<file path="config.mk">
export PLATFORM = ihp-sg13g2
export DESIGN_NAME = uart_tx_queue_flat
export DESIGN_NICKNAME = d
export VERILOG_FILES = /design/src/rtl/uart_tx_queue_if.sv /design/src/rtl/uart_tx_queue.sv /design/src/flat_wrapper.sv
export SDC_FILE = /design/constraint.sdc
export NUM_CORES = 1
export LEC_CHECK = 0
export BUFFER_PORTS_ARGS = -buffer_cell sg13g2_buf_4
export CORE_UTILIZATION = 45
export DETAILED_ROUTE_END_ITERATION = 8
export PLACE_DENSITY = 0.67
export SLEW_MARGIN = 40
export SYNTH_ARGS = -nofsm -noshare
export SYNTH_HDL_FRONTEND = slang
export SYNTH_SLANG_ARGS = --single-unit
</file>
<file path="constraint.sdc">
create_clock -name clk -period 1.43 [get_ports clk]
set_clock_uncertainty 0.1 [all_clocks]
set_input_delay 0.143 -clock clk [delete_from_list [all_inputs] [get_ports clk]]
set_output_delay 0.143 -clock clk [all_outputs]
set_load 0.02 [all_outputs]
</file>
<file path="src/rtl/uart_tx_queue_if.sv">
// uart_tx_queue_if: AXI4-lite bus between uart_tx_queue and a UART-lite slave.
//   master modport: the queue (drives addresses, valids, wdata, rready/bready)
//   slave  modport: the UART side (drives readies, rdata/rresp, bresp/bvalid)
interface uart_tx_queue_if;
    logic [3:0]  araddr;
    logic        arvalid;
    logic        arready;
    logic [31:0] rdata;
    logic [1:0]  rresp;
    logic        rvalid;
    logic        rready;
    logic [3:0]  awaddr;
    logic        awvalid;
    logic        awready;
    logic [31:0] wdata;
    logic [3:0]  wstrb;
    logic        wvalid;
    logic        wready;
    logic [1:0]  bresp;
    logic        bvalid;
    logic        bready;

    modport master (
        output araddr, arvalid, rready, awaddr, awvalid, wdata, wstrb, wvalid, bready,
        input  arready, rdata, rresp, rvalid, awready, wready, bresp, bvalid
    );

    modport slave (
        input  araddr, arvalid, rready, awaddr, awvalid, wdata, wstrb, wvalid, bready,
        output arready, rdata, rresp, rvalid, awready, wready, bresp, bvalid
    );
endinterface

</file>
<file path="src/rtl/uart_tx_queue.sv">
// uart_tx_queue: buffered UART transmit engine.
// The core pushes 1..PUSH_BYTES bytes per request into a byte FIFO; the block
// drains it one byte per round over AXI4-lite: poll STAT_REG (0x8) until the
// UART TX FIFO is not full (rdata[3]==0), then write the head byte to TX_FIFO
// (0x4) and wait for the write response before popping it.
// Ports:
//   clk, rstn             clock, asynchronous active-low reset
//   push_data/count/valid enqueue request, byte 0 = push_data[7:0] goes first
//   push_ready            registered: free entries >= PUSH_BYTES
//   level                 bytes currently queued
//   idle                  queue empty and bus engine idle
//   err / err_clr         sticky bus-error flag and its clear
//   uart_axi              AXI4-lite master port to the UART-lite
module uart_tx_queue #(
    parameter int DEPTH      = 16,
    parameter int PUSH_BYTES = 4,
    parameter int POLL_GAP   = 0
) (
    input  logic                            clk,
    input  logic                            rstn,
    input  logic [8*PUSH_BYTES-1:0]         push_data,
    input  logic [$clog2(PUSH_BYTES+1)-1:0] push_count,
    input  logic                            push_valid,
    output logic                            push_ready,
    output logic [$clog2(DEPTH+1)-1:0]      level,
    output logic                            idle,
    output logic                            err,
    input  logic                            err_clr,
    uart_tx_queue_if.master                 uart_axi
);

    localparam int AW = $clog2(DEPTH);
    localparam int LW = $clog2(DEPTH + 1);
    localparam int CW = $clog2(PUSH_BYTES + 1);
    // gap counter runs 0..POLL_GAP-1
    localparam int GW = (POLL_GAP > 1) ? $clog2(POLL_GAP) : 1;

    localparam logic [2:0] S_IDLE = 3'd0;
    localparam logic [2:0] S_AR   = 3'd1;
    localparam logic [2:0] S_R    = 3'd2;
    localparam logic [2:0] S_GAP  = 3'd3;
    localparam logic [2:0] S_W    = 3'd4;
    localparam logic [2:0] S_B    = 3'd5;

    logic [2:0]    state_r;
    logic [2:0]    state_nxt_s;
    logic [7:0]    mem_r [DEPTH];
    logic [AW-1:0] wr_ptr_r;
    logic [AW-1:0] rd_ptr_r;
    logic [LW-1:0] level_r;
    logic [LW-1:0] level_nxt_s;
    logic [LW-1:0] push_add_s;
    logic [GW-1:0] gap_cnt_r;
    logic          push_fire_s;
    logic          pop_s;
    logic          err_set_s;
    logic          aw_done_s;
    logic          w_done_s;
    logic          poll_full_s;
    logic          enter_w_s;
    logic          arvalid_r;
    logic          rready_r;
    logic          awvalid_r;
    logic          wvalid_r;
    logic          bready_r;
    logic [7:0]    wdata_r;
    logic          err_r;
    logic          push_ready_r;
    logic          idle_r;
    logic          unused_s;

    // Push/pop qualification and the occupancy after this edge
    always_comb begin
        push_fire_s = push_valid && push_ready_r;
        pop_s       = (state_r == S_B) && bready_r && uart_axi.bvalid;
        if (push_fire_s) begin
            push_add_s = LW'(push_count);
        end else begin
            push_add_s = {LW{1'b0}};
        end
        if (pop_s) begin
            level_nxt_s = level_r + push_add_s - LW'(1'b1);
        end else begin
            level_nxt_s = level_r + push_add_s;
        end
    end

    // Bus engine next-state and error detection
    always_comb begin
        state_nxt_s = state_r;
        err_set_s   = 1'b0;
        // a valid already dropped means that half of the write is done
        aw_done_s   = !awvalid_r || uart_axi.awready;
        w_done_s    = !wvalid_r || uart_axi.wready;
        // an errored status read cannot be trusted, so treat it as full
        poll_full_s = uart_axi.rdata[3] || (uart_axi.rresp != 2'b00);
        case (state_r)
            S_IDLE: begin
                if (level_r != {LW{1'b0}}) begin
                    state_nxt_s = S_AR;
                end else begin
                    state_nxt_s = S_IDLE;
                end
            end
            S_AR: begin
                if (arvalid_r && uart_axi.arready) begin
                    state_nxt_s = S_R;
                end else begin
                    state_nxt_s = S_AR;
                end
            end
            S_R: begin
                if (rready_r && uart_axi.rvalid) begin
                    err_set_s = (uart_axi.rresp != 2'b00);
                    if (!poll_full_s) begin
                        state_nxt_s = S_W;
                    end else if (POLL_GAP == 0) begin
                        state_nxt_s = S_AR;
                    end else begin
                        state_nxt_s = S_GAP;
                    end
                end else begin
                    state_nxt_s = S_R;
                end
            end
            S_GAP: begin
                if (gap_cnt_r == GW'(POLL_GAP - 1)) begin
                    state_nxt_s = S_AR;
                end else begin
                    state_nxt_s = S_GAP;
                end
            end
            S_W: begin
                if (aw_done_s && w_done_s) begin
                    state_nxt_s = S_B;
                end else begin
                    state_nxt_s = S_W;
                end
            end
            S_B: begin
                if (pop_s) begin
                    // the byte is popped even on a bad response and is lost
                    err_set_s = (uart_axi.bresp != 2'b00);
                    if (level_nxt_s != {LW{1'b0}}) begin
                        state_nxt_s = S_AR;
                    end else begin
                        state_nxt_s = S_IDLE;
                    end
                end else begin
                    state_nxt_s = S_B;
                end
            end
            default: begin
                state_nxt_s = S_IDLE;
            end
        endcase
        enter_w_s = (state_r != S_W) && (state_nxt_s == S_W);
    end

    // FIFO storage: only written, no reset needed since level gates reads
    always_ff @(posedge clk) begin
        for (int i = 0; i < PUSH_BYTES; i++) begin
            if (push_fire_s && (CW'(i) < push_count)) begin
                mem_r[wr_ptr_r + AW'(i)] <= push_data[8*i +: 8];
            end
        end
    end

    // Queue pointers, occupancy and status outputs
    always_ff @(posedge clk or negedge rstn) begin
        if (!rstn) begin
            wr_ptr_r     <= {AW{1'b0}};
            rd_ptr_r     <= {AW{1'b0}};
            level_r      <= {LW{1'b0}};
            push_ready_r <= 1'b1;
            idle_r       <= 1'b1;
            err_r        <= 1'b0;
        end else begin
            if (push_fire_s) begin
                wr_ptr_r <= wr_ptr_r + AW'(push_count);
            end else begin
                wr_ptr_r <= wr_ptr_r;
            end
            if (pop_s) begin
                rd_ptr_r <= rd_ptr_r + AW'(1'b1);
            end else begin
                rd_ptr_r <= rd_ptr_r;
            end
            level_r      <= level_nxt_s;
            // registered off next level so push_ready never sees push_* combinationally
            push_ready_r <= (level_nxt_s <= LW'(DEPTH - PUSH_BYTES));
            idle_r       <= (level_nxt_s == {LW{1'b0}}) && (state_nxt_s == S_IDLE);
            // a new error wins over a clear in the same cycle
            if (err_set_s) begin
                err_r <= 1'b1;
            end else if (err_clr) begin
                err_r <= 1'b0;
            end else begin
                err_r <= err_r;
            end
        end
    end

    // Bus engine state and registered AXI handshake outputs
    always_ff @(posedge clk or negedge rstn) begin
        if (!rstn) begin
            state_r   <= S_IDLE;
            gap_cnt_r <= {GW{1'b0}};
            arvalid_r <= 1'b0;
            rready_r  <= 1'b0;
            awvalid_r <= 1'b0;
            wvalid_r  <= 1'b0;
            bready_r  <= 1'b0;
            wdata_r   <= 8'h00;
        end else begin
            state_r   <= state_nxt_s;
            arvalid_r <= (state_nxt_s == S_AR);
            rready_r  <= (state_nxt_s == S_R);
            bready_r  <= (state_nxt_s == S_B);
            if ((state_r == S_GAP) && (state_nxt_s == S_GAP)) begin
                gap_cnt_r <= gap_cnt_r + GW'(1'b1);
            end else begin
                gap_cnt_r <= {GW{1'b0}};
            end
            // both write valids rise together, then each falls on its own ready
            if (enter_w_s) begin
                awvalid_r <= 1'b1;
            end else if (awvalid_r && uart_axi.awready) begin
                awvalid_r <= 1'b0;
            end else begin
                awvalid_r <= awvalid_r;
            end
            if (enter_w_s) begin
                wvalid_r <= 1'b1;
            end else if (wvalid_r && uart_axi.wready) begin
                wvalid_r <= 1'b0;
            end else begin
                wvalid_r <= wvalid_r;
            end
            // head is captured once; later pushes cannot move rd_ptr
            if (enter_w_s) begin
                wdata_r <= mem_r[rd_ptr_r];
            end else begin
                wdata_r <= wdata_r;
            end
        end
    end

    assign unused_s = ^{uart_axi.rdata[31:4], uart_axi.rdata[2:0]};

    assign uart_axi.araddr  = 4'h8;
    assign uart_axi.arvalid = arvalid_r;
    assign uart_axi.rready  = rready_r;
    assign uart_axi.awaddr  = 4'h4;
    assign uart_axi.awvalid = awvalid_r;
    assign uart_axi.wdata   = {24'h000000, wdata_r};
    assign uart_axi.wstrb   = 4'b0001;
    assign uart_axi.wvalid  = wvalid_r;
    assign uart_axi.bready  = bready_r;

    assign push_ready = push_ready_r;
    assign level      = level_r;
    assign idle       = idle_r;
    assign err        = err_r;

endmodule

</file>
<file path="src/flat_wrapper.sv">
// flat-port wrapper written by rule: the top's interface ports become plain ports
module uart_tx_queue_flat 
#(
    parameter int DEPTH      = 16,
    parameter int PUSH_BYTES = 4,
    parameter int POLL_GAP   = 0
)
  (clk, rstn, push_data, push_count, push_valid, push_ready, level, idle, err, err_clr, uart_axi_araddr, uart_axi_arvalid, uart_axi_rready, uart_axi_awaddr, uart_axi_awvalid, uart_axi_wdata, uart_axi_wstrb, uart_axi_wvalid, uart_axi_bready, uart_axi_arready, uart_axi_rdata, uart_axi_rresp, uart_axi_rvalid, uart_axi_awready, uart_axi_wready, uart_axi_bresp, uart_axi_bvalid);
  uart_tx_queue_if uart_axi_i ();
  input  logic clk;
  input  logic rstn;
  input  logic [8*PUSH_BYTES-1:0] push_data;
  input  logic [$clog2(PUSH_BYTES+1)-1:0] push_count;
  input  logic push_valid;
  output logic push_ready;
  output logic [$clog2(DEPTH+1)-1:0] level;
  output logic idle;
  output logic err;
  input  logic err_clr;
  output wire logic [$bits(uart_axi_i.araddr)-1:0] uart_axi_araddr;
  output wire logic [$bits(uart_axi_i.arvalid)-1:0] uart_axi_arvalid;
  output wire logic [$bits(uart_axi_i.rready)-1:0] uart_axi_rready;
  output wire logic [$bits(uart_axi_i.awaddr)-1:0] uart_axi_awaddr;
  output wire logic [$bits(uart_axi_i.awvalid)-1:0] uart_axi_awvalid;
  output wire logic [$bits(uart_axi_i.wdata)-1:0] uart_axi_wdata;
  output wire logic [$bits(uart_axi_i.wstrb)-1:0] uart_axi_wstrb;
  output wire logic [$bits(uart_axi_i.wvalid)-1:0] uart_axi_wvalid;
  output wire logic [$bits(uart_axi_i.bready)-1:0] uart_axi_bready;
  input wire logic [$bits(uart_axi_i.arready)-1:0] uart_axi_arready;
  input wire logic [$bits(uart_axi_i.rdata)-1:0] uart_axi_rdata;
  input wire logic [$bits(uart_axi_i.rresp)-1:0] uart_axi_rresp;
  input wire logic [$bits(uart_axi_i.rvalid)-1:0] uart_axi_rvalid;
  input wire logic [$bits(uart_axi_i.awready)-1:0] uart_axi_awready;
  input wire logic [$bits(uart_axi_i.wready)-1:0] uart_axi_wready;
  input wire logic [$bits(uart_axi_i.bresp)-1:0] uart_axi_bresp;
  input wire logic [$bits(uart_axi_i.bvalid)-1:0] uart_axi_bvalid;
  assign uart_axi_araddr = uart_axi_i.araddr;
  assign uart_axi_arvalid = uart_axi_i.arvalid;
  assign uart_axi_rready = uart_axi_i.rready;
  assign uart_axi_awaddr = uart_axi_i.awaddr;
  assign uart_axi_awvalid = uart_axi_i.awvalid;
  assign uart_axi_wdata = uart_axi_i.wdata;
  assign uart_axi_wstrb = uart_axi_i.wstrb;
  assign uart_axi_wvalid = uart_axi_i.wvalid;
  assign uart_axi_bready = uart_axi_i.bready;
  assign uart_axi_i.arready = uart_axi_arready;
  assign uart_axi_i.rdata = uart_axi_rdata;
  assign uart_axi_i.rresp = uart_axi_rresp;
  assign uart_axi_i.rvalid = uart_axi_rvalid;
  assign uart_axi_i.awready = uart_axi_awready;
  assign uart_axi_i.wready = uart_axi_wready;
  assign uart_axi_i.bresp = uart_axi_bresp;
  assign uart_axi_i.bvalid = uart_axi_bvalid;
  uart_tx_queue #(.DEPTH(DEPTH), .PUSH_BYTES(PUSH_BYTES), .POLL_GAP(POLL_GAP)) u_core (.clk(clk), .rstn(rstn), .push_data(push_data), .push_count(push_count), .push_valid(push_valid), .push_ready(push_ready), .level(level), .idle(idle), .err(err), .err_clr(err_clr), .uart_axi(uart_axi_i));
endmodule
</file>
==> summary.md, run 1 <==
| Metric | Value |
|---|---|
| Status | `complete, but fails checks` |
| Failing checks | `max-fanout violations, negative setup slack` |
| Worst min path class | `input port to flip-flop` |
| Clock Path Buffers | `3` |
| Die height | `262 µm` |
| First-pass GRT wire length | `87900 µm` |
| Max-slew violation count | `0` |
| Worst-margin pin slew | `0.290 ns` |
| Share of layout cells above drive strength 1 | `22.2%` |
| Post-route ant nets | `0` |
| Critical path, cell by cell | `nor2b_2 -> buf_2 -> buf_1 -> nand3_1 -> nand3_1 -> nand4_1 -> a221oi_1 -> xnor2_1 -> buf_2 -> inv_2 -> a21o_1` |
| Worst Path Arrival | `1.75 ns` |
| Power density over cell area | `706 nW/µm²` |
| Max stage delay cell, worst path | `dfrbpq_2` |
| Worst-Skew Late Latency | `0.38 ns` |
| WHS | `0.0291 ns` |
| Final worst-path cycle share | `111%` |
| Core area | `50400 µm²` |
| Largest net degree at the start of global routing | `17` |
| Initial antenna violation count | `0` |
| IO Pins | `137` |
| CTS tree | `built` |
| Tapcell count | `0` |
| Max Freq | `630 MHz` |
| Area Growth Syn to Fin | `35.9%` |
| Pins over their fanout limit | `1` |
| DRT iter0 DRCs | `830` |
| RSZ-0062 raised after global routing | `true` |
| Startpoint Class | `flip-flop` |
| Register-to-register setup slack | `-0.16 ns` |
| Fin. Hold Viols | `0` |
| Global route total overflow | `0` |
| Number of global-route vias before repair | `11900` |
| Worst Setup End Kind | `flip-flop` |
| Post-synth top area cell | `dfrbpq_1` |
| Synth area leaders | `dfrbpq_1 (34%), mux2_1 (21%), o21ai_1 (9.9%)` |
| Reg2reg start | `u_core.push_ready` |
| TritonCTS Sinks | `161` |
| Worst Setup SP | `u_core.push_ready` |
| Most used flip-flop cell after synthesis | `dfrbpq_1` |
| Die Span X | `262 µm` |
| Crit path required time | `1.60 ns` |
| Post-route DRC | `0` |
| Vias post-DR | `12200` |
| Top-count cell post-synth | `mux2_1` |
| Post-Syn Instances | `1469` |
| Placed insts | `1797` |
| Top delay family on crit path | `simple AND/OR/NAND/NOR gates` |
| Synth cell count leaders | `mux2_1 (266), o21ai_1 (253), dfrbpq_1 (161), nand2_1 (140), nand2b_1 (136)` |
| Hold wc startpoint | `push_count[2]` |
| Leakage | `1500 nW` |
| Synth Area per Inst | `15.7 µm²` |
| CP Class | `flip-flop to flip-flop` |
| Worst path buffer plus inverter count | `4` |
| Clock slew at reported path FFs | `0.03 ns` |
| Slew HR | `88.4%` |
| TritonRoute pass-1 iters | `5` |
| Nets | `2035` |
| Port bufs | `69` |
| Diode count | `0` |
| Hold path endpoint | `u_core.wr_ptr_r[3]` |
| Register bit total from synthesis | `161` |
| CTS H-tree lvls | `5` |
| Final setup margin | `-0.156 ns` |
| Pre-CTS setup slack | `-0.445 ns` |
| RD Place Congestion | `0.528` |
| Post-synthesis cell area | `23100 µm²` |
| Worst vdd ir | `17.5 mV` |
| Total track usage | `11.3%` |
| R2r worst-path depth | `11` |
| CTS buffer count | `49` |
| Tmin final | `1.59 ns` |
| Avg WL per Cell | `31.0 µm` |
| Syn. warnings | `1` |
| DIE AREA | `68400 µm²` |
| CTS root buffer | `buf_8` |
| Synth unique cells | `38` |
| HPWL Detailed | `45200 µm` |
| Top cell type's share of synthesized area | `34.1%` |
| Register area share after synthesis | `34.1%` |
| DRT Wirelength | `60500 µm` |
| Initial Util | `45.8%` |
| Row count | `59` |
| Post-route insts no fill | `1955` |
| Max cap viols | `0` |
| Largest stage delay, worst path | `0.19 ns` |
| Post-DR vias/cell | `6.25` |
| FF-to-FF End | `u_core.push_ready` |
| Max FO, Critical Path | `4` |
| # setup viols final | `135` |
| Worst hold stages | `5` |
-- state kept, by name, summed over array words and instances, names as in the netlist --
| signal | cells |
|---|---|
| u_core.mem_r | 128 |
| u_core.wdata_r | 8 |
| u_core.level | 5 |
| u_core.rd_ptr_r | 4 |
| u_core.wr_ptr_r | 4 |
| u_core.state_r | 3 |
| u_core.err | 1 |
| u_core.gap_cnt_r | 1 |
| u_core.idle | 1 |
| u_core.push_ready | 1 |
| u_core.uart_axi.arvalid | 1 |
| u_core.uart_axi.awvalid | 1 |
| u_core.uart_axi.bready | 1 |
| u_core.uart_axi.rready | 1 |
| u_core.uart_axi.wvalid | 1 |
-- worst max-delay path by stage --
stage	slack, ns	cells past startpoint	end
2_1_floorplan	-0.13	11	u_core.push_ready
3_3_place_gp	-0.44	10	u_core.mem_r[13][3]
3_5_place_dp	-0.44	10	u_core.mem_r[6][7]
4_1_cts	-0.15	9	u_core.uart_axi.arvalid
5_1_grt	-0.26	10	u_core.uart_axi.arvalid
6_report	-0.16	11	u_core.push_ready
-- tightest hold or removal path, stage by stage --
cell and delay, ns:
buf_4 0.07, buf_1 0.09, o21ai_1 0.05, a21oi_1 0.07
xor2_1 0.05
-- per-layer routing --
layer	up-vias	wire (µm)	track usage (%)
Metal5	-	181	0.0654
Metal4	22	4430	0.473
Metal3	608	27000	18.5
Metal2	5612	29000	27.1
Metal1	5981	-	-
-- cells by family (layout without fill, tap and decap cells) --
family / count (synthesis) / after routing / synth area share [%]
and+or+nand+nor: 430 / 430 / 15.6
muxes: 306 / 306 / 27.5
AOI/OAI and AO/OA: 285 / 285 / 11.5
other: 2 / 164 / 0.0628
DFF: 161 / 161 / 34.1
buffers and inverters: 267 / 591 / 10.0
xor gates and xnor gates: 18 / 18 / 1.13
-- stage by stage --
step	utilization, %	area, µm²	TNS [ns]	power [mW]
after global placement	54.3	27400	-46.44	16.1
after CTS	61.5	31000	-9.16	21.9
after detailed placement	54.3	27400	-50.19	16.3
after global routing	62.3	31400	-24.54	23.0
final	62.3	31400	-13.00	22.2
after floorplan	-	24400	-0.449	14.0
-- layout make-up --
class                   instances  area (µm²)
fillers                      2413       19000
multi-input cells            1039       13300
flip-flops and latches        161        7900
repair buffers                524        7390
clock buffers                  50        1510
tie cells                     164        1190
inverters                      16        88.9
clock inverters                 1        5.44
-- where the power goes --
part / total [mW] / switching, mW / internal [mW]
clock network: 4.97 / 1.64 / 3.33
logic: 7.42 / 3.17 / 4.25
registers: 9.78 / 0.870 / 8.91
-- repair_timing --
action                                  in CTS  in global routing
hold endpoints to repair                    30                  0
hold buffers                                23                  0
gates resized for setup                    189                 32
pin swaps                                   95                 54
gates cloned                                 0                  0
setup buffers                               62                 34
endpoints found under the setup margin     136                137
-- placed cells by master, fill, tap and decap left out, types with 8 or more instances in the layout --
master / count
buf_1: 221
inv_1: 16
xnor2_1: 14
buf_2: 65
a221oi_1: 11
a21oi_1: 10
tiehi: 131
buf_4: 75
nor4_2: 14
dfrbpq_1: 153
buf_8: 155
nand2_1: 131
dlygate4sd3_1: 23
nor2_2: 56
buf_16: 35
o21ai_1: 253
nand3_1: 15
mux2_1: 266
nor2_1: 22
dfrbpq_2: 8
tielo: 33
nand2b_1: 135
mux4_1: 40
nand2_2: 10
(Power assumes the default switching activity.)
==> run 2, diff against run 1 <==
ABC_AREA = 1   (was not set)
CTS_CLUSTER_SIZE = 8   (was not set)
==> run 2 against run 1 <==
Against the previous run:
- the run still ends with max-fanout violations, negative setup slack unresolved
- worst hold slack got worse by 0.0028 ns
- sequential share of layout area fell by 0.17 points
- combinational power rose by 4.0%
- routed wire length rose by 17%
- flip-flop and latch count did not move
- design area rose by 0.68%
- critical path depth rose by 2
- non-clock buffer count rose by 108
- sequential power fell by 6.7%
- die area fell by 2.1%
- utilization rose by 2.3 points
- largest power group unchanged
==> summary.md, run 2 <==
| Metric | Value |
|---|---|
| Total track usage | `13.6% (+2.3 points)` |
| Share of layout cells above drive strength 1 | `25.2% (+3.0 points)` |
| Post-route DRC | `0 (unchanged)` |
| Most used flip-flop cell after synthesis | `dfrbpq_1` |
| Clock Path Buffers | `3 (unchanged)` |
| Tmin final | `1.65 ns (+0.0590 ns)` |
| Top cell type's share of synthesized area | `35.0% (+0.87 points)` |
| Tapcell count | `0 (unchanged)` |
| Area Growth Syn to Fin | `40.3%` |
| Core area | `48900 µm² (-2.9%)` |
| # setup viols final | `134 (-0.74%)` |
| Post-synth top area cell | `dfrbpq_1` |
| Max reg flops | `128 (unchanged)` |
| Synth cell count leaders | `a21oi_1 (284), nand2_1 (217), inv_1 (195), a22oi_1 (173), dfrbpq_1 (161)` |
| Max FO, Critical Path | `5 (+1)` |
| Status | `complete, but fails checks` |
| Avg WL per Cell | `28.8 µm (-7.0%)` |
| Initial antenna violation count | `0 (unchanged)` |
| Setup TNS | `-13.17 ns (-0.176 ns)` |
| Port bufs | `69 (unchanged)` |
| Max-slew violation count | `0 (unchanged)` |
| DIE AREA | `67000 µm² (-2.1%)` |
| CTS root buffer | `buf_8` |
| Worst Setup End Kind | `flip-flop` |
| Synth Area per Inst | `12.6 µm² (-20%)` |
| CTS tree | `built` |
| Slew HR | `82.7% (-5.7 points)` |
| Clock slew at reported path FFs | `0.03 ns (about the same)` |
| RD Place Congestion | `0.575 (+9.0%)` |
| WHS | `0.0264 ns (-0.00279 ns)` |
| Final setup margin | `-0.215 ns (-0.0590 ns)` |
| Number of global-route vias before repair | `14400 (+21%)` |
| DRT Wirelength | `70600 µm (+17%)` |
| DRT iter0 DRCs | `1305 (+57%)` |
| Die height | `259 µm (-1.1%)` |
| CP Class | `flip-flop to flip-flop` |
| Leakage | `1330 nW (-11%)` |
| Worst-Skew Late Latency | `0.37 ns (about the same)` |
| Final core utilization | `64.6% (+2.3 points)` |
| Synth area leaders | `dfrbpq_1 (35%), a21oi_1 (11%), a22oi_1 (8.3%)` |
| Fin. Hold Viols | `0 (unchanged)` |
| CTS H-tree lvls | `5 (unchanged)` |
| Register area share after synthesis | `35.0% (+0.87 points)` |
| Worst-margin pin slew | `0.434 ns (+0.144 ns)` |
| HPWL Detailed | `56400 µm (+25%)` |
| Largest register by flop count | `u_core.mem_r` |
| Failing checks | `max-fanout violations, negative setup slack` |
| Top-count cell post-synth | `a21oi_1` |
| First-pass GRT wire length | `103000 µm (+17%)` |
| Vias post-DR | `15100 (+23%)` |
| Row count | `58 (-1.7%)` |
| Max cap viols | `0 (unchanged)` |
| Startpoint Class | `flip-flop` |
| Pins over their fanout limit | `1 (unchanged)` |
| RSZ-0062 raised after global routing | `true` |
| Post-Syn Instances | `1784 (+21%)` |
| Global route total overflow | `0 (unchanged)` |
| Post-DR vias/cell | `6.14 (-1.8%)` |
| Max Freq | `608 MHz (-3.6%)` |
| Diode count | `0 (unchanged)` |
| IO Pins | `137 (unchanged)` |
| Nets | `2532 (+24%)` |
| CTS buffer count | `49 (unchanged)` |
| Die Span X | `259 µm (-1.1%)` |
| TritonCTS Sinks | `161 (unchanged)` |
| Most frequent cells in the layout | `buf_1 (304), a21oi_1 (236), nand2_1 (188), inv_1 (183), a22oi_1 (173)` |
| TritonRoute pass-1 iters | `5 (unchanged)` |
| Synth unique cells | `35 (-7.9%)` |
| Syn. warnings | `1 (unchanged)` |
| Worst min path class | `input port to flip-flop` |
| Largest net degree at the start of global routing | `17 (unchanged)` |
| Final worst-path cycle share | `115% (+4.1 points)` |
| Initial Util | `46.1% (+0.23 points)` |
| Post-synthesis cell area | `22500 µm² (-2.5%)` |
| Crit path required time | `1.57 ns (-0.03 ns)` |
| Post-route ant nets | `0 (unchanged)` |
| Register bit total from synthesis | `161 (unchanged)` |
| Worst vdd ir | `21.4 mV (+22%)` |
| Worst Path Arrival | `1.78 ns (+0.03 ns)` |
| Commonest non-fill, non-tap cell in the layout | `buf_1` |
| Power density over cell area | `688 nW/µm² (-2.5%)` |
## run 2: worst paths after layout
| kind | from | to | slack, ns | cells after the start |
|---|---|---|---|---|
| worst max-delay path | u_core.push_ready | u_core.mem_r[11][6] | -0.22 | 13 |
| min in group asynchronous | rstn | u_core.idle | 0.28 | 2 |
| worst min register to register | u_core.gap_cnt_r | u_core.gap_cnt_r | 0.14 | 1 |
| worst min-delay path | uart_axi_rvalid | u_core.state_r[1] | 0.03 | 5 |
| worst max register to register | u_core.push_ready | u_core.mem_r[11][6] | -0.22 | 13 |
| max in group asynchronous | rstn | u_core.wr_ptr_r[1] | 0.60 | 3 |
## run 2: repair_timing
action	in CTS	in global routing
pin swaps	49	86
endpoints found under the hold margin	27	0
resized for setup	135	152
setup buffers	40	46
endpoints found under the setup margin	134	144
hold buffers	16	0
## run 2: metrics by stage
stage,instance area (µm²),power [mW],std cells,setup slack [ns]
floorplan,23900,12.8,1946,-0.0520
global placement,27700,15.3,2309,-0.274
detailed placement,27700,15.5,2309,-0.265
CTS,30500,20.9,2414,-0.108
global route,31600,22.7,2452,-0.253
finish,31600,21.8,2452,-0.215
## run 2: cell type report
class	instances	area [µm²]
clock buffers	50	1510
clock inverters	1	5.44
fillers	2560	17300
inverters	223	1420
multi-input cells	1221	12000
flip-flops and latches	161	7900
tie cells	164	1190
repair buffers	632	7550
## run 2: cells by family (layout without fill, tap and decap cells)
| group | after synthesis | count (layout) | synth area share (%) |
|---|---|---|---|
| AOI/OAI and AO/OA | 618 | 618 | 27.4 |
| xor gates and xnor gates | 14 | 14 | 0.902 |
| buffers and inverters | 400 | 906 | 14.9 |
| DFF | 161 | 161 | 35.0 |
| other | 2 | 164 | 0.0644 |
| and+or+nand+nor | 589 | 589 | 21.7 |
## run 2: layer usage
metal | routed length, µm | GRT usage, % | share of wire [%] | vias to the layer above
Metal3 | 34200 | 24.1 | 48 | 755
Metal5 | 360 | 0.183 | 0.51 | -
Metal1 | - | - | - | 7323
Metal2 | 31000 | 30.3 | 44 | 6950
Metal4 | 5100 | 0.259 | 7.2 | 29
## run 2: power breakdown
part / switching, mW / internal (mW)
combinational: 4.10 / 3.62
clock: 1.60 / 3.33
sequential: 0.711 / 8.40
## run 2: worst max-delay path, stage by stage, from the launching register on
cell and delay, ns:
dfrbpq_2 0.20, inv_4 0.03, nand3_1 0.07, buf_4 0.10
nand2_2 0.04, buf_8 0.09, buf_8 0.08, buf_8 0.06
nand2_2 0.10, buf_1 0.09, o21ai_1 0.09, nand2_1 0.11
a221oi_1 0.28, a21oi_1 0.08
